--- src/rtl/seq_loop_monitor_if.sv ---
// Sequential-loop monitor bus: sampled DUT state, loop descriptors and report.
// master drives the loop descriptors, slave is the monitor.
interface seq_loop_monitor_if #(
    parameter int FSM_WIDTH = 2,
    parameter int CNT_WIDTH = 16
) ();
    logic [FSM_WIDTH-1:0] cur_state;
    logic [1:0]           pre_states_valid;
    logic [FSM_WIDTH-1:0] pre_loop_state0;
    logic [FSM_WIDTH-1:0] pre_loop_state1;
    logic [1:0]           post_states_valid;
    logic [FSM_WIDTH-1:0] post_loop_state0;
    logic [FSM_WIDTH-1:0] post_loop_state1;
    logic [FSM_WIDTH-1:0] loop_quit_state;
    logic [FSM_WIDTH-1:0] iter_start_state;
    logic                 iter_end_states_valid;
    logic [FSM_WIDTH-1:0] iter_end_state0;
    logic                 one_state_loop;
    logic                 finish;

    logic                 loop_active;
    logic [CNT_WIDTH-1:0] iter_count;
    logic                 rpt_valid;
    logic [CNT_WIDTH-1:0] rpt_iters;
    logic [CNT_WIDTH-1:0] rpt_cycles;
    logic                 rpt_sat;
    logic                 rpt_aborted;
    logic [CNT_WIDTH-1:0] loop_entries;
    logic                 done;
    logic [2:0]           err;

    modport master (
        output cur_state,
        output pre_states_valid,
        output pre_loop_state0,
        output pre_loop_state1,
        output post_states_valid,
        output post_loop_state0,
        output post_loop_state1,
        output loop_quit_state,
        output iter_start_state,
        output iter_end_states_valid,
        output iter_end_state0,
        output one_state_loop,
        output finish,
        input  loop_active,
        input  iter_count,
        input  rpt_valid,
        input  rpt_iters,
        input  rpt_cycles,
        input  rpt_sat,
        input  rpt_aborted,
        input  loop_entries,
        input  done,
        input  err
    );

    modport slave (
        input  cur_state,
        input  pre_states_valid,
        input  pre_loop_state0,
        input  pre_loop_state1,
        input  post_states_valid,
        input  post_loop_state0,
        input  post_loop_state1,
        input  loop_quit_state,
        input  iter_start_state,
        input  iter_end_states_valid,
        input  iter_end_state0,
        input  one_state_loop,
        input  finish,
        output loop_active,
        output iter_count,
        output rpt_valid,
        output rpt_iters,
        output rpt_cycles,
        output rpt_sat,
        output rpt_aborted,
        output loop_entries,
        output done,
        output err
    );
endinterface

--- src/rtl/seq_loop_monitor.sv ---
// Sequential-loop monitor: tracks loop entry, iterations and exit of a DUT FSM.
// Optional protocol checks are built when SEQ_LOOP_MON_ERR_EN is defined.
module seq_loop_monitor #(
    parameter int FSM_WIDTH = 2,
    parameter int CNT_WIDTH = 16
) (
    input logic clock,
    input logic reset,
    seq_loop_monitor_if.slave bus
);
    typedef enum logic [1:0] {
        IDLE     = 2'd0,
        ACTIVE   = 2'd1,
        FINISHED = 2'd2
    } state_t;

    localparam logic [CNT_WIDTH-1:0] CNT_MAX = '1;
    localparam logic [CNT_WIDTH-1:0] CNT_ONE = CNT_WIDTH'(1);

    state_t state;
    state_t state_nxt;

    logic [FSM_WIDTH-1:0] prev_state;
    logic                 prev_ok;

    logic [CNT_WIDTH-1:0] iters;
    logic [CNT_WIDTH-1:0] iters_nxt;
    logic [CNT_WIDTH-1:0] cycles;
    logic [CNT_WIDTH-1:0] cycles_nxt;
    logic [CNT_WIDTH-1:0] entries;
    logic [CNT_WIDTH-1:0] entries_nxt;
    logic                 sat;
    logic                 sat_nxt;

    logic                 rpt_valid_r;
    logic                 rpt_valid_nxt;
    logic [CNT_WIDTH-1:0] rpt_iters_r;
    logic [CNT_WIDTH-1:0] rpt_iters_nxt;
    logic [CNT_WIDTH-1:0] rpt_cycles_r;
    logic [CNT_WIDTH-1:0] rpt_cycles_nxt;
    logic                 rpt_sat_r;
    logic                 rpt_sat_nxt;
    logic                 rpt_aborted_r;
    logic                 rpt_aborted_nxt;
    logic                 done_r;
    logic                 done_nxt;

    logic pre_hit;
    logic post_hit;
    logic entry;
    logic exit_seen;
    logic iter_end;

    logic [CNT_WIDTH-1:0] iters_step;
    logic [CNT_WIDTH-1:0] cycles_step;
    logic                 iters_ovf;
    logic                 cycles_ovf;

    // Decode loop transitions from the previous and current state samples
    always_comb begin
        pre_hit = prev_ok && (
            (bus.pre_states_valid[0]
             && prev_state == bus.pre_loop_state0) ||
            (bus.pre_states_valid[1]
             && prev_state == bus.pre_loop_state1));
        post_hit =
            (bus.post_states_valid[0]
             && bus.cur_state == bus.post_loop_state0) ||
            (bus.post_states_valid[1]
             && bus.cur_state == bus.post_loop_state1);
        entry = pre_hit
            && bus.cur_state == bus.iter_start_state;
        exit_seen = prev_ok
            && prev_state == bus.loop_quit_state
            && post_hit;
        iter_end =
            (bus.iter_end_states_valid
             && bus.cur_state == bus.iter_end_state0) ||
            (bus.one_state_loop
             && bus.cur_state == bus.iter_start_state);
    end

    // Saturating increments; an ovf flag means a count was clamped
    always_comb begin
        iters_ovf   = iter_end && (iters == CNT_MAX);
        cycles_ovf  = (cycles == CNT_MAX);
        iters_step  = iters;
        if (iter_end && !iters_ovf) begin
            iters_step = iters + CNT_ONE;
        end
        cycles_step = cycles_ovf ? cycles : cycles + CNT_ONE;
    end

    // Remember the last sampled state so transitions can be recognised
    always_ff @(posedge clock or negedge reset) begin
        if (!reset) begin
            prev_state <= '0;
            prev_ok    <= 1'b0;
        end else begin
            prev_state <= bus.cur_state;
            prev_ok    <= 1'b1;
        end
    end

    // Loop FSM next state, counters and report (finish > exit > entry)
    always_comb begin
        state_nxt       = state;
        iters_nxt       = iters;
        cycles_nxt      = cycles;
        entries_nxt     = entries;
        sat_nxt         = sat;
        rpt_valid_nxt   = 1'b0;
        rpt_iters_nxt   = rpt_iters_r;
        rpt_cycles_nxt  = rpt_cycles_r;
        rpt_sat_nxt     = rpt_sat_r;
        rpt_aborted_nxt = rpt_aborted_r;
        done_nxt        = done_r;
        unique case (state)
            IDLE: begin
                if (bus.finish) begin
                    state_nxt = FINISHED;
                    done_nxt  = 1'b1;
                end else if (entry) begin
                    state_nxt  = ACTIVE;
                    iters_nxt  = iter_end ? CNT_ONE : '0;
                    cycles_nxt = CNT_ONE;
                    sat_nxt    = 1'b0;
                    if (entries != CNT_MAX) begin
                        entries_nxt = entries + CNT_ONE;
                    end
                end
            end
            ACTIVE: begin
                if (bus.finish) begin
                    state_nxt       = FINISHED;
                    done_nxt        = 1'b1;
                    iters_nxt       = iters_step;
                    cycles_nxt      = cycles_step;
                    sat_nxt         = sat | iters_ovf | cycles_ovf;
                    rpt_valid_nxt   = 1'b1;
                    rpt_iters_nxt   = iters_step;
                    rpt_cycles_nxt  = cycles_step;
                    rpt_sat_nxt     = sat | iters_ovf | cycles_ovf;
                    rpt_aborted_nxt = 1'b1;
                end else if (exit_seen) begin
                    state_nxt       = IDLE;
                    rpt_valid_nxt   = 1'b1;
                    rpt_iters_nxt   = iters;
                    rpt_cycles_nxt  = cycles;
                    rpt_sat_nxt     = sat;
                    rpt_aborted_nxt = 1'b0;
                end else begin
                    iters_nxt  = iters_step;
                    cycles_nxt = cycles_step;
                    sat_nxt    = sat | iters_ovf | cycles_ovf;
                end
            end
            FINISHED: begin
                done_nxt = 1'b1;
            end
            default: begin
                state_nxt = IDLE;
            end
        endcase
    end

    // Loop FSM and report registers
    always_ff @(posedge clock or negedge reset) begin
        if (!reset) begin
            state         <= IDLE;
            iters         <= '0;
            cycles        <= '0;
            entries       <= '0;
            sat           <= 1'b0;
            rpt_valid_r   <= 1'b0;
            rpt_iters_r   <= '0;
            rpt_cycles_r  <= '0;
            rpt_sat_r     <= 1'b0;
            rpt_aborted_r <= 1'b0;
            done_r        <= 1'b0;
        end else begin
            state         <= state_nxt;
            iters         <= iters_nxt;
            cycles        <= cycles_nxt;
            entries       <= entries_nxt;
            sat           <= sat_nxt;
            rpt_valid_r   <= rpt_valid_nxt;
            rpt_iters_r   <= rpt_iters_nxt;
            rpt_cycles_r  <= rpt_cycles_nxt;
            rpt_sat_r     <= rpt_sat_nxt;
            rpt_aborted_r <= rpt_aborted_nxt;
            done_r        <= done_nxt;
        end
    end

    assign bus.loop_active  = (state == ACTIVE);
    assign bus.iter_count   = iters;
    assign bus.rpt_valid    = rpt_valid_r;
    assign bus.rpt_iters    = rpt_iters_r;
    assign bus.rpt_cycles   = rpt_cycles_r;
    assign bus.rpt_sat      = rpt_sat_r;
    assign bus.rpt_aborted  = rpt_aborted_r;
    assign bus.loop_entries = entries;
    assign bus.done         = done_r;

`ifdef SEQ_LOOP_MON_ERR_EN
    logic [2:0] err_flags;

    // Sticky flags for loop events seen in a state where they make no sense
    always_ff @(posedge clock or negedge reset) begin
        if (!reset) begin
            err_flags <= 3'b000;
        end else begin
            if (entry && state == ACTIVE) begin
                err_flags[0] <= 1'b1;
            end
            if (exit_seen && state == IDLE) begin
                err_flags[1] <= 1'b1;
            end
            if (iter_end && !entry && state == IDLE) begin
                err_flags[2] <= 1'b1;
            end
        end
    end

    assign bus.err = err_flags;
`else
    assign bus.err = 3'b000;
`endif

endmodule

--- src/flat_wrapper.sv ---
// flat-port wrapper written by rule: the top's interface ports become plain ports
module seq_loop_monitor_flat 
#(
    parameter int FSM_WIDTH = 2,
    parameter int CNT_WIDTH = 16
)
  (clock, reset, bus_cur_state, bus_pre_states_valid, bus_pre_loop_state0, bus_pre_loop_state1, bus_post_states_valid, bus_post_loop_state0, bus_post_loop_state1, bus_loop_quit_state, bus_iter_start_state, bus_iter_end_states_valid, bus_iter_end_state0, bus_one_state_loop, bus_finish, bus_loop_active, bus_iter_count, bus_rpt_valid, bus_rpt_iters, bus_rpt_cycles, bus_rpt_sat, bus_rpt_aborted, bus_loop_entries, bus_done, bus_err);
  seq_loop_monitor_if #(.FSM_WIDTH(FSM_WIDTH), .CNT_WIDTH(CNT_WIDTH)) bus_i ();
  input logic clock;
  input logic reset;
  input wire logic [$bits(bus_i.cur_state)-1:0] bus_cur_state;
  input wire logic [$bits(bus_i.pre_states_valid)-1:0] bus_pre_states_valid;
  input wire logic [$bits(bus_i.pre_loop_state0)-1:0] bus_pre_loop_state0;
  input wire logic [$bits(bus_i.pre_loop_state1)-1:0] bus_pre_loop_state1;
  input wire logic [$bits(bus_i.post_states_valid)-1:0] bus_post_states_valid;
  input wire logic [$bits(bus_i.post_loop_state0)-1:0] bus_post_loop_state0;
  input wire logic [$bits(bus_i.post_loop_state1)-1:0] bus_post_loop_state1;
  input wire logic [$bits(bus_i.loop_quit_state)-1:0] bus_loop_quit_state;
  input wire logic [$bits(bus_i.iter_start_state)-1:0] bus_iter_start_state;
  input wire logic [$bits(bus_i.iter_end_states_valid)-1:0] bus_iter_end_states_valid;
  input wire logic [$bits(bus_i.iter_end_state0)-1:0] bus_iter_end_state0;
  input wire logic [$bits(bus_i.one_state_loop)-1:0] bus_one_state_loop;
  input wire logic [$bits(bus_i.finish)-1:0] bus_finish;
  output wire logic [$bits(bus_i.loop_active)-1:0] bus_loop_active;
  output wire logic [$bits(bus_i.iter_count)-1:0] bus_iter_count;
  output wire logic [$bits(bus_i.rpt_valid)-1:0] bus_rpt_valid;
  output wire logic [$bits(bus_i.rpt_iters)-1:0] bus_rpt_iters;
  output wire logic [$bits(bus_i.rpt_cycles)-1:0] bus_rpt_cycles;
  output wire logic [$bits(bus_i.rpt_sat)-1:0] bus_rpt_sat;
  output wire logic [$bits(bus_i.rpt_aborted)-1:0] bus_rpt_aborted;
  output wire logic [$bits(bus_i.loop_entries)-1:0] bus_loop_entries;
  output wire logic [$bits(bus_i.done)-1:0] bus_done;
  output wire logic [$bits(bus_i.err)-1:0] bus_err;
  assign bus_i.cur_state = bus_cur_state;
  assign bus_i.pre_states_valid = bus_pre_states_valid;
  assign bus_i.pre_loop_state0 = bus_pre_loop_state0;
  assign bus_i.pre_loop_state1 = bus_pre_loop_state1;
  assign bus_i.post_states_valid = bus_post_states_valid;
  assign bus_i.post_loop_state0 = bus_post_loop_state0;
  assign bus_i.post_loop_state1 = bus_post_loop_state1;
  assign bus_i.loop_quit_state = bus_loop_quit_state;
  assign bus_i.iter_start_state = bus_iter_start_state;
  assign bus_i.iter_end_states_valid = bus_iter_end_states_valid;
  assign bus_i.iter_end_state0 = bus_iter_end_state0;
  assign bus_i.one_state_loop = bus_one_state_loop;
  assign bus_i.finish = bus_finish;
  assign bus_loop_active = bus_i.loop_active;
  assign bus_iter_count = bus_i.iter_count;
  assign bus_rpt_valid = bus_i.rpt_valid;
  assign bus_rpt_iters = bus_i.rpt_iters;
  assign bus_rpt_cycles = bus_i.rpt_cycles;
  assign bus_rpt_sat = bus_i.rpt_sat;
  assign bus_rpt_aborted = bus_i.rpt_aborted;
  assign bus_loop_entries = bus_i.loop_entries;
  assign bus_done = bus_i.done;
  assign bus_err = bus_i.err;
  seq_loop_monitor #(.FSM_WIDTH(FSM_WIDTH), .CNT_WIDTH(CNT_WIDTH)) u_core (.clock(clock), .reset(reset), .bus(bus_i));
endmodule
--- config.mk ---
export PLATFORM = ihp-sg13g2
export DESIGN_NAME = seq_loop_monitor_flat
export DESIGN_NICKNAME = d
export VERILOG_FILES = /design/src/rtl/seq_loop_monitor_if.sv /design/src/rtl/seq_loop_monitor.sv /design/src/flat_wrapper.sv
export SDC_FILE = /design/constraint.sdc
export NUM_CORES = 1
export LEC_CHECK = 0
export ABC_AREA = 1
export BUFFER_PORTS_ARGS = -buffer_cell sg13g2_buf_2
export CAP_MARGIN = 10
export CORE_MARGIN = 20
export CORE_UTILIZATION = 57
export CTS_BUF_LIST = sg13g2_buf_4
export DETAILED_ROUTE_END_ITERATION = 7
export GPL_ROUTABILITY_DRIVEN = 0
export PLACE_DENSITY_LB_ADDON = 0.25
export SETUP_SLACK_MARGIN = 0.05
export SLEW_MARGIN = 5
export SYNTH_ARGS = -nofsm -noshare
export SYNTH_HDL_FRONTEND = slang
export SYNTH_SLANG_ARGS = --single-unit
--- constraint.sdc ---
create_clock -name clock -period 1.9 [get_ports clock]
set_input_delay 0.095 -clock clock [delete_from_list [all_inputs] [get_ports clock]]
set_output_delay 0.095 -clock clock [all_outputs]
set_load 0.02 [all_outputs]
# Word-level counts from Yosys, hierarchy flattened
# Cells that the tools add are included.
# W data, S select, Z words.
[op_classes] add_sub_neg=3 eq_ne=18 mux=36 n_bitwise=4 n_reduce_logical=26
[op_table] op="$mux W16" count=14
[op_table] op="$pmux W16 S2" count=2
[op_table] op="$add A16 B1 Y16 const B" count=3
[op_table] op="$eq A16 B16 Y1 const B" count=2
[op_table] op="$ne A16 B16 Y1 const B" count=1
[op_table] op="$eq A2 B2 Y1" count=7
[op_table] op="$mux W1" count=13
[op_table] op="$logic_and A1 B1 Y1" count=12
[op_table] op="$mux W2" count=4
[op_table] op="$reduce_and A4 Y1" count=2
[op_table] op="$ne A3 B2 Y1 const B" count=2
[op_table] op="$pmux W2 S3" count=1
[op_table] op="$reduce_bool A2 Y1" count=3
[op_table] op="$ne A2 B1 Y1 const B" count=2
[op_table] op="$pmux W1 S2" count=2
[op_table] op="$reduce_and A2 Y1" count=2
[op_table] op="$logic_or A1 B1 Y1" count=3
[op_table] op="$ne A3 B3 Y1 const B" count=1
[op_table] op="$reduce_and A3 Y1" count=1
[op_table] op="$eq A2 B1 Y1 const B" count=1
[op_table] op="$eq A2 B2 Y1 const B" count=1
[op_table] op="$logic_not A2 Y1" count=1
[op_table] op="$ne A2 B2 Y1 const B" count=1
[op_table] op="$not A1 Y1" count=2
[op_table] op="3 further kinds" count=4
[totals] register_bits=90 wordCells=100

# Depth between registers and ports, before layout
# Gate-level depths: netlist of run 1.
[logic_depth] ltp_word=10 ltp_mapped=16

# Worst setup path before layout of run 1
# No wires, ideal clock.
[synth_path] kind="reg-to-reg" start="reg u_core.entries[0], in the netlist u_core.bus.loop_entries[0]" end="reg u_core.entries[0], in the netlist u_core.bus.loop_entries[0]" setup_ns=0.128 arrival_ns=1.564 slack_ns=0.208 stages_incl_launch_ff=16 path_buffers=2 period_less_slack_ns=1.692 path_cell_list="dfrbpq_1 nand3_1 nor2b_1 nand2_2 nor2_2 nand2_2 nor2_1 nand2_2 nor2_2 nand2_2 nor2b_2 nand4_1 buf_4 nand2_2 buf_4 xnor2_1"
[synth_via] elab_chain_len=2
[synth_lines] element="from (decl)" line="seq_loop_monitor.sv:30" source="logic [CNT_WIDTH-1:0] entries;"
[synth_lines] element="from (signal assigned)" line="seq_loop_monitor.sv:185" source="entries <= entries_nxt;"
[synth_lines] element="branches (longest 2 deep; another with $add A16 B1 Y16)"
# Parallel ways; which one is timed is not known.
# A chain may end at the register's enable or synchronous reset.

# Worst setup path in the final report of run 1
[layout_path] start="reg u_core.cycles[0]" end="reg u_core.cycles[6]"
[layout_via] elab_chain_len=5
[layout_lines] element="from (decl)" line="seq_loop_monitor.sv:28" source="logic [CNT_WIDTH-1:0] cycles;"
[layout_lines] element="from (signal assigned)" line="seq_loop_monitor.sv:184" source="cycles <= cycles_nxt;"
[layout_lines] element="$add A16 B1 Y16 / $eq A16 B16 Y1 (equally long branches)" line="seq_loop_monitor.sv:91, seq_loop_monitor.sv:86"
[layout_lines] element="$mux W16 *" line="seq_loop_monitor.sv:91" source="cycles_step = cycles_ovf ? cycles : cycles + CNT_ONE;"
[layout_lines] element="$mux W16" line="seq_loop_monitor.sv:145" source="end else if (exit_seen) begin"
[layout_lines] element="$mux W16 *" line="seq_loop_monitor.sv:134" source="if (bus.finish) begin"
[layout_lines] element="$pmux W16 S2 *" line="seq_loop_monitor.sv:118" source="unique case (state)"
# Every way passes the cells marked *; elsewhere a longest branch is shown, timed or not. The select of a mux whose other input is x is not followed.

==> summary by stage, run 1 <==
Timing
The worst hold slack across all endpoints is 0.0462 ns. The setup violation total in the final timing report is 0. The final cycle utilization of the critical path is 95.6%. The max-fanout violation count is 1. At the pin with the least slew margin, the transition time is between 0.2 and 0.25 ns. After layout, the worst setup slack is 0.0834 ns. The upper clock frequency limit is between 500 and 600 MHz. The headroom to the max-slew limit is 90.1%. The final-report hold violation count is 0. Between clock sinks in the finished design, the worst skew comes to 0.0109 ns. The minimum clock period after layout is roughly 1.8 ns. The max-slew violation count is 0. The sum of negative setup slack is 0 ns.

Setup repair after global routing could not meet its margin everywhere.

Power
The power density relative to cell area is around 320 mW/mm2. The worst-case IR drop observed on VDD is just under 0.005 V. The design draws 3270 uW.

The cell leakage power is between 0.3 and 0.4 uW.

Detailed routing
The via count is 4383. The wire length on Metal3 is 7520 um. The top metal layer carrying routed signals is Metal5. The post-detailed-routing wire length is 17400 um. Dividing the detail-routed wire length by the instance count gives 23.0 um. The count of nets left with antenna violations once routing finished came out at 0. Detailed routing placed a total of roughly 700 um of wire on Metal4. In the routed design, unresolved DRC markers number 0. The average vias per placed instance is about 5.8. In the final routing, the length of wire on Metal2 measures 9210 um.

The violation count after the first detailed-route iteration is between 200 and 250. The pre-antenna-repair detailed-routing pass consisted of 4 iterations.

Logic synthesis
The number of instances in the synthesized netlist is 588. The most instantiated flip-flop cell in the synthesis netlist is dfrbpq_1. Sequential cells were found to cover 50.2% of the synthesized design area. The synthesized netlist contains 29 unique library cells. The Yosys warning count is 1. The average footprint of a synthesized cell is about 15 um2. After synthesis the netlist holds a flip-flop and latch count of 90. By area the synthesized netlist is led by dfrbpq_1 50%, nand2_1 11%, xnor2_1 6.3%. The leading area contributor after synthesis is dfrbpq_1. The cell area that synthesis handed to floorplanning was ~0.0088 mm2. The area fraction of the dominant cell type after synthesis is 50.2%.

Critical path
STA classifies the critical path endpoint as a flop. The worst setup path is launched from a flop. The startpoint of the most critical setup path is u_core.cycles[0]. The worst setup path is of the flop to flop kind. Along the worst path, the maximum fanout reaches 4.

The required time reported for the critical path endpoint is 2.06 ns. The startpoint of the most critical register-to-register path is u_core.cycles[0]. For the worst setup path, the data arrival time is ~2 ns.

Placed design
The placed instance area is 0.00977 mm2. After legalization and detailed placement, the total HPWL measured 13500 um. The count of buffers added on input and output ports is 93. The worst setup slack after placement is ~0.054 ns.

Global routing
The maximum number of pins on one net before global-route repair is 17. The initial antenna violation count came to 0. Global routing finished with a remaining overflow of 0.

The first global-routing pass estimated between 20000 and 30000 um of wire. The number of global-route vias before repair is 4271. The global-route usage over all layers is 8.81%.

Final layout
The share of cells above drive strength 1 is approximately 23%. In the layout the commonest cells are 127 x nand2_1, 102 x buf_2, 85 x dfrbpq_1. The net count of the finished layout is 778. Relative to the synthesized area, the layout overhead comes to 17.2%. The number of antenna diodes in the final layout is 0.

The most frequent standard cell in the layout excluding fill and tap cells is nand2_1. The final standard cell area without fillers is 0.0103 mm2.

Clocking
The post-CTS clock slew at the launch and capture registers of the worst setup and hold paths is ~0.05 ns. The latest clock arrival within the worst-skew pair is roughly 0.29 ns. In this run the deepest clock path goes through 2 buffers. The clock drives 90 sinks. The cell sitting at the root of the clock tree is a buf_4. Counting the buffers created by CTS gives 17. In this run the number of H-tree levels came out at 4.

The CTS tree is done.

Status
The run finished, with violations left. The checks that failed: fanout limit.

Floorplanning
The x dimension of the die is 164 um. The boundary pin count is 97. The die covers 0.0269 mm2. The number of tapcells is 0. The core region is roughly 0.015 mm2.

The number of rows in the core area is 32. The overall die height is about 160 um. The initial standard-cell utilization of the core is 58.6%.

Run
The max-cap violation count is 0.

Min path
The worst min-delay path category is input pin to async pin.
[critical path, cell delays in order (launching register included)]
cell and delay [ns]:
dfrbpq_2 0.21, nand2_2 0.08, nor3_2 0.18, buf_1 0.11, buf_1 0.06, buf_1 0.06
buf_1 0.06, buf_1 0.07, buf_1 0.08, buf_1 0.08, buf_1 0.07, buf_1 0.06
buf_1 0.06, buf_1 0.08, nand2_2 0.07, o21ai_1 0.14, nand2_2 0.09, nand2_2 0.05
nand2_2 0.04, o21ai_1 0.04
[cell families (layout without fill, tap and decap cells)]
kind of cell	count (synthesis)	in the layout	synth area share, %
flip-flops	90	90	50.2
other	2	4	0.165
AND/OR/NAND/NOR	243	243	23.2
buffers and inverters	103	270	8.06
AO/OA/AOI/OAI	108	108	11.4
XOR/XNOR	42	42	6.94
[synth_stat cells, drive strengths merged (4+ instances only)]
cell type	n
xor2	4
nor2b	5
buf	31
inv	72
nand2b	4
a21oi	44
nor3	7
dfrbpq	90
a22oi	11
nor2	23
xnor2	38
o21ai	52
nand2	156
nand3	39
nand4	5
[layer usage]
layer | GRT usage [%] | up-vias
Metal1 | - | 2282
Metal2 | 23.0 | 1962
Metal3 | 13.3 | 136
Metal4 | 0.0684 | 3
Metal5 | 0 | -
[sequential cells by signal, indices dropped and copies added (netlist names), 2 cells and up]
register / count
u_core.cycles: 16
u_core.bus.rpt_iters: 16
u_core.state: 2
u_core.prev_state: 2
u_core.bus.rpt_cycles: 16
u_core.bus.loop_entries: 16
u_core.bus.iter_count: 16
[where the power goes]
part           internal [uW]  switching (uW)  total, uW
clock                    336             416        753
combinational           43.0            69.3        112
sequential              2410            1.90       2410
total                   2790             488       3270
[worst paths after layout]
kind                                             end  slack (ns)  cells past startpoint
min in group clock                   u_core.state[0]        0.10                      4
max                                 u_core.cycles[6]        0.08                     19
min reg2reg                u_core.bus.rpt_cycles[11]        0.29                      2
max reg2reg                         u_core.cycles[6]        0.08                     19
min                                 u_core.cycles[1]        0.05                      1
max in group asynchronous       u_core.bus.rpt_valid        1.24                      3
[stage by stage]
stage	std cells	util [%]
floorplan	590	-
global placement	711	65.2
detailed placement	711	65.2
CTS	736	67.3
global route	757	68.7
finish	757	68.7
[timing repair]
item / 4_1_cts / 5_1_grt
pin swaps: 0 / 12
endpoints found under the setup margin: 5 / 42
setup buffers: 0 / 21
resized for setup: 1 / 17
hold buffers: 2 / 0
hold endpoints to repair: 2 / 0
[layout make-up]
class | instances | area (um2)
timing repair buffer | 175 | 1500
sequential | 90 | 4420
fill | 783 | 4690
inverter | 72 | 405
tie | 4 | 29.0
clock buffer | 17 | 247
clock inverter | 6 | 32.7
multi-input combinational | 393 | 3660
No activity file was read; power rests on OpenSTA's default activity.
==> run 2: changes to the inputs <==
--- a/config.mk
+++ b/config.mk
@@ -9,7 +9,7 @@
 export BUFFER_PORTS_ARGS = -buffer_cell sg13g2_buf_2
 export CAP_MARGIN = 10
 export CORE_MARGIN = 20
-export CORE_UTILIZATION = 57
+export CORE_UTILIZATION = 60
 export CTS_BUF_LIST = sg13g2_buf_4
 export DETAILED_ROUTE_END_ITERATION = 7
 export GPL_ROUTABILITY_DRIVEN = 0
==> constraint.sdc (replaced) <==
create_clock -name clock -period 2.25 [get_ports clock]
set_input_delay 0.1125 -clock clock [delete_from_list [all_inputs] [get_ports clock]]
set_output_delay 0.1125 -clock clock [all_outputs]
set_load 0.02 [all_outputs]
==> summary by stage, run 2 (synthesis results as in run 1) <==
Power
The internal power is 2350 uW (-16%). The maximum resistive drop on vdd is 0.00500 V (+1.5%). The share of total power in sequential cells came to 73.9% (+0.3 points).

The logic gate share of total power is 3.3% (about the same). The portion of total power attributed to the clock network is 22.7% (-0.3 points). The power density relative to cell area is 273 mW/mm2 (-14%).

The share of total power consumed by net switching is 14.5% (-0.35 points). The switching power of the nets was 400 uW (-18%). The cell leakage power was 0.313 uW (-9.0%).

Timing
The minimum clock period after layout is 1.92 ns (+0.101 ns). The max-fanout violation count came to 1 (unchanged). The max-slew violation count was 0 (unchanged).

The slew at the pin closest to its max-slew limit is 0.266 ns (+0.0172 ns). The sum of negative setup slack is 0 ns (unchanged). The worst-case setup margin in the final layout is 0.333 ns (+0.249 ns). The setup violation total in the final timing report is 0 (unchanged). The upper clock frequency limit is 522 MHz (-5.2%).

Setup repair after global routing left no endpoint under its margin. The headroom to the max-slew limit was 89.4% (-0.69 points). The final-report hold violation count is 0 (unchanged). The final cycle utilization of the critical path is 85.2% (-10 points). The final worst clock skew is 0.00657 ns (-0.00428 ns).

Clocking
TritonCTS built the clock tree. The post-cts repair resize count is 0 (-1). The post-CTS clock slew at the launch and capture registers of the worst setup and hold paths was 0.05 ns (about the same).

The clock net sink count is 90 (unchanged). The tree is rooted in a buf_4. The number of buffers added by the clock tree synthesis step is 17 (unchanged). The latest clock arrival within the worst-skew pair is 0.29 ns (about the same). The number of levels the H-tree was split into is 4 (unchanged). The maximum number of buffers from clock root to sink is 2 (unchanged).

Placed design
The worst setup slack after placement is 0.271 ns (+0.217 ns). The placed instance area was 0.00974 mm2 (-0.28%). The post-detailed-placement half-perimeter wirelength is 13000 um (-3.6%).

The count of input and output buffers is 93 (unchanged).

Final layout
The share of cells above drive strength 1 was 20.7% (-1.9 points). The antenna cell count came to 0 (unchanged). The count of nets after finishing is 755 (-3.0%). Leaving out fill and tap cells, the most frequent cell in the layout is nand2_1. In the layout the commonest cells are 129 x nand2_1, 94 x buf_2, 90 x dfrbpq_1. The filler cell count in the final layout came to 666 (-15%). The area overhead of the layout relative to synthesis is 14.6%. The final standard cell area without fillers is 0.0101 mm2 (-2.2%).

Critical path
The kind of critical path is flop to flop. The critical path arrival is 2.08 ns (+0.10 ns). STA classifies the critical path startpoint as a flop. The kind of end point of the critical path is a flop. The maximum fanout along the worst path is 8 (+4). The required time reported for the critical path endpoint was 2.41 ns (+0.35 ns).

Detailed routing
The post-detailed-routing wire length is 16400 um (-6.0%). The remaining number of nets flagged by the antenna check after routing is 0 (unchanged). The via count is 4262 (-2.8%). The average vias per placed instance is 5.81 (+0.29%). The number of iterations in the first detailed-routing pass is 4 (unchanged). The violation count after the first detailed-route iteration is 172 (-23%). The average wire per standard cell is 22.3 um (-3.0%). The DRC violation count after routing is 0 (unchanged).

Floorplanning
The initial standard-cell utilization of the core was 62.2% (+3.6 points). The overall die height came to 161 um (-1.9%). The area of the placeable core is 0.0141 mm2 (-5.8%). The number of rows in the core area is 31 (-3.1%). The number of tapcells was 0 (unchanged). The x dimension of the die is 161 um (-1.9%). The die outline area is 0.0259 mm2 (-3.8%).

The boundary pin count is 97 (unchanged).

Status
The run finished, with violations left. The checks that failed: fanout limit.

Global routing
The global-route usage over all layers is 8.74% (-0.075 points). The maximum number of pins on one net before global-route repair is 17 (unchanged). The wire length of the first global-routing pass was 26600 um (-2.5%). The initial antenna violation count came to 0 (unchanged).

The sum of overflow across all layers after global routing is 0 (unchanged). The number of global-route vias before repair came to 4282 (+0.26%).

Min path
The worst hold path belongs to the class input pin to async pin.

Run
The max-cap violation count was 0 (unchanged).
## run 2: layout make-up
class	count	area [um2]	share of cell area, %
Clock inverter	6	32.7	0.325
Clock buffer	17	247	2.45
Timing Repair Buffer	152	1290	12.8
Tie cell	4	29.0	0.288
Sequential cell	90	4410	43.8
Multi-Input combinational cell	393	3650	36.3
Inverter	72	405	4.02
## run 2: repair_timing
action / in CTS / in global routing
hold buffers: 2 / 0
hold endpoints to repair: 2 / 0
endpoints found under the setup margin: 0 / 8
setup buffers: 0 / 1
## run 2: worst paths after layout
check	startpoint	endpoint	slack, ns	depth (start not counted)
min reg2reg	u_core.bus.rpt_cycles[12]	u_core.bus.rpt_cycles[12]	0.29	2
max	u_core.cycles[0]	u_core.cycles[3]	0.33	12
max reg2reg	u_core.cycles[0]	u_core.cycles[3]	0.33	12
min	reset	u_core.bus.loop_entries[2]	0.03	1
min in group clock	bus_finish	u_core.state[0]	0.13	4
max in group asynchronous	reset	u_core.bus.iter_count[6]	1.43	4
## run 2: per-layer routing
layer	wire length, um	vias up	GRT usage [%]
Metal3	7310	138	13.7
Metal4	628	0	0.140
Metal1	-	2233	-
Metal2	8450	1891	22.2
Metal5	0	-	0
## run 2: metrics by stage
stage	power, uW	hold WS [ns]	cells	util (%)
2_1_floorplan	2100	0.145	590	-
3_3_place_gp	2150	0.251	708	69.0
3_5_place_dp	2150	0.256	708	69.0
4_1_cts	2770	0.0195	733	71.2
5_1_grt	2830	0.00491	734	71.3
6_report	2750	0.0309	734	71.3
## run 2: power by group through the flow
| stage | Sequential, uW | Combinational [uW] | Clock (uW) |
|---|---|---|---|
| finish | 2030 | 91.2 | 626 |
| floorplan | 2060 | 38.7 | 0 |
| detailed placement | 2060 | 88.7 | 0 |
| CTS | 2030 | 91.2 | 642 |
| global placement | 2060 | 85.9 | 0 |
| global route | 2030 | 102 | 695 |
## run 2: worst max-delay path: stages, from the launching register on
cell and delay [ns]:
dfrbpq_1 0.24, nand2_2 0.10, nor3_2 0.16, nand4_1 0.19, nor3_2 0.13, nand4_1 0.18, nor3_2 0.13, nand3_1 0.11
buf_1 0.17, buf_1 0.18, nand2_1 0.07, nand2_1 0.07, o21ai_1 0.05
==> run 3: changes to the inputs <==
--- a/config.mk
+++ b/config.mk
@@ -9,7 +9,7 @@
 export BUFFER_PORTS_ARGS = -buffer_cell sg13g2_buf_2
 export CAP_MARGIN = 10
 export CORE_MARGIN = 20
-export CORE_UTILIZATION = 60
+export CORE_UTILIZATION = 31
 export CTS_BUF_LIST = sg13g2_buf_4
 export DETAILED_ROUTE_END_ITERATION = 7
 export GPL_ROUTABILITY_DRIVEN = 0
==> summary by stage, run 3 (synthesis results as in run 1) <==
Global routing
The global-route usage over all layers is 5.95% (-2.8 points). The sum of overflow across all layers after global routing is 0 (unchanged). The global-route track usage on Metal4 is 0.0207% (-0.12 points). The wire length of the first global-routing pass was 29200 um (+9.8%). The number of global-route vias before repair is 4474 (+4.5%). The maximum number of pins on one net before global-route repair is 17 (unchanged). The initial antenna violation count came to 0 (unchanged).

The Metal2 global-route usage is 13.5% (-8.6 points). The global routing Metal3 resource utilization is 10.5% (-3.2 points). Metal2 is the most crowded layer.

Timing
The upper clock frequency limit is 511 MHz (-2.0%). The final cycle utilization of the critical path is 87.0% (+1.8 points). The worst-case setup margin in the final layout is 0.293 ns (-0.0398 ns). The sum of negative setup slack was 0 ns (unchanged).

The slew at the pin closest to its max-slew limit is 0.283 ns (+0.0162 ns). The max-slew violation count is 0 (unchanged). The minimum clock period after layout is 1.96 ns (+0.0398 ns). The headroom to the max-slew limit was 88.7% (-0.64 points).

Setup repair after global routing left no endpoint under its margin. The max-fanout violation count was 1 (unchanged). The final worst clock skew is 0.00629 ns (-0.000285 ns). The worst hold slack across all endpoints came to 0.144 ns (+0.114 ns). The final-report hold violation count is 0 (unchanged). The setup violation total in the final timing report is 0 (unchanged).

Detailed routing
The average wire per standard cell is 25.4 um (+14%). The average vias per placed instance is 5.76 (-0.80%). The violation count after the first detailed-route iteration is 185 (+7.6%).

The remaining number of nets flagged by the antenna check after routing was 0 (unchanged). The DRC violation count after routing was 0 (unchanged). The number of iterations in the first detailed-routing pass is 5 (+1). The via count is 4228 (-0.80%). The post-detailed-routing wire length was 18600 um (+14%).

Critical path
The signal on the critical path passes through nand2_2, nor3_2, nand4_1, nor3_2, nand4_1, nor3_2, nand3_1, buf_1, buf_1, nand2_2, nand2_2, o21ai_1. The slack of the worst reg-to-reg path is 0.29 ns (-0.04 ns). The worst reg2reg path depth was 12 (unchanged). The largest stage delay on the critical path is 0.25 ns (about the same). The required time reported for the critical path endpoint is 2.42 ns (about the same). The worst register-to-register path ends at u_core.cycles[6]. STA classifies the critical path startpoint as a flop.

Among all stages on the critical path, the largest delay is contributed by dfrbpq_1. The critical path is of the flop to flop type. The startpoint of the most critical register-to-register path is u_core.cycles[0]. The number of buffers and inverters on the critical path is 2 (unchanged). The maximum fanout along the worst path is 6 (-2).

The critical path arrival is 2.12 ns (+0.04 ns). Broken down by cell family, the worst path's largest delay share belongs to simple AND/OR/NAND/NOR gates. The kind of end point of the critical path is a flop.

Clocking
The number of levels the H-tree was split into is 4 (unchanged). The count of buffers added by post-CTS timing repair for setup is 0 (unchanged). The count of hold-fix buffers inserted at cts is 2 (unchanged). The post-cts repair resize count is 0 (unchanged).

The clock net sink count came to 90 (unchanged). The CTS tree is done. The post-CTS clock slew at the launch and capture registers of the worst setup and hold paths is 0.05 ns (about the same). The tree is rooted in a buf_4.

The maximum number of buffers from clock root to sink is 2 (unchanged). The latest clock arrival within the worst-skew pair was 0.30 ns (about the same). The number of buffers added by the clock tree synthesis step came to 17 (unchanged).

Run
The max-cap violation count is 0 (unchanged).

Status
The flow ran to the end, but the final reports show violations. The final reports fail on fanout limit.

Final layout
The library cells used most frequently in the layout, excluding fill and tap cells, are 129 x nand2_1, 93 x buf_2, 90 x dfrbpq_1. The count of nets after finishing was 755 (unchanged). The final core utilization is 36.8% (-34 points). The area overhead of the layout relative to synthesis was 14.6% (about the same). The most frequent standard cell in the layout excluding fill and tap cells is nand2_1. The share of cells above drive strength 1 is 20.6% (-0.14 points). The antenna cell count is 0 (unchanged).

Min path
The hold path startpoint is bus_finish. The endpoint of the worst hold path is u_core.state[0]. In this run the worst hold path is classified as input pin to flop. The worst hold path passes through 4 cells.

Floorplanning
The die outline area is 0.0434 mm2 (+67%). The overall die height came to 208 um (+29%). The boundary pin count is 97 (unchanged). The number of rows in the core area came to 43 (+39%).

The area of the placeable core is 0.0273 mm2 (+93%). The initial standard-cell utilization of the core is 32.2% (-30 points). The x dimension of the die is 208 um (+29%). The number of tapcells came to 0 (unchanged).

Power
The maximum resistive drop on vdd came to 0.00343 V (-31%). The power density relative to cell area came to 277 mW/mm2 (+1.4%). The cell leakage power is 1.11 uW (+260%).

Placed design
The post-detailed-placement half-perimeter wirelength is 14800 um (+13%). The count of input and output buffers was 93 (unchanged). The worst setup slack after placement is 0.298 ns (+0.0270 ns).
-- run 3: cell types whose count changed in the layout (fill, tap and decap cells not counted) --
cell / change
buf_1: +1
buf_2: -1
-- run 3: cell type report --
type                       instances  area, um2
timing repair buffer             152       1290
fill                            1799      17200
clock inverter                     6       32.7
multi-input combinational        393       3650
sequential                        90       4410
inverter                          72        405
clock buffer                      17        247
tie                                4       29.0
-- run 3: power by group --
| group | switching (uW) | internal [uW] | total, uW |
|---|---|---|---|
| clock network | 378 | 284 | 663 |
| registers | 1.80 | 2030 | 2030 |
| logic | 58.4 | 34.6 | 93.0 |
| total | 438 | 2350 | 2790 |
-- run 3: worst reg2reg max path, delay by kind of cell, from the launching register on --
family / cells / stage delay, ns
buf+inv: 2 / 0.34
compound gates: 1 / 0.05
simple gates: 9 / 1.19
flops: 1 / 0.25
-- run 3: worst max-delay path by stage --
| stage | start | endpoint | slack (ns) | depth (start not counted) |
|---|---|---|---|---|
| 6_report | u_core.cycles[0] | u_core.cycles[6] | 0.29 | 12 |
| 5_1_grt | u_core.cycles[0] | u_core.bus.rpt_cycles[11] | 0.08 | 12 |
| 3_5_place_dp | u_core.cycles[0] | u_core.cycles[11] | 0.30 | 12 |
| 2_1_floorplan | u_core.bus.loop_entries[0] | u_core.bus.loop_entries[0] | 0.56 | 15 |
| 3_3_place_gp | u_core.cycles[0] | u_core.bus.rpt_cycles[5] | 0.37 | 12 |
| 4_1_cts | u_core.cycles[0] | u_core.bus.rpt_cycles[11] | 0.28 | 12 |
-- run 3: metal layers --
metal	part of all wire, %	vias to the layer above	routed length, um
Metal1	-	2235	-
Metal2	50	1935	9350
Metal3	48	58	9030
Metal4	1.4	0	256
Metal5	0	-	0
-- run 3: metrics by stage --
| stage | total power (uW) | std cells | area (um2) |
|---|---|---|---|
| floorplan | 2100 | 590 | 8790 |
| global placement | 2150 | 709 | 9750 |
| detailed placement | 2150 | 709 | 9750 |
| CTS | 2810 | 734 | 10100 |
| global route | 2880 | 734 | 10100 |
| finish | 2790 | 734 | 10100 |
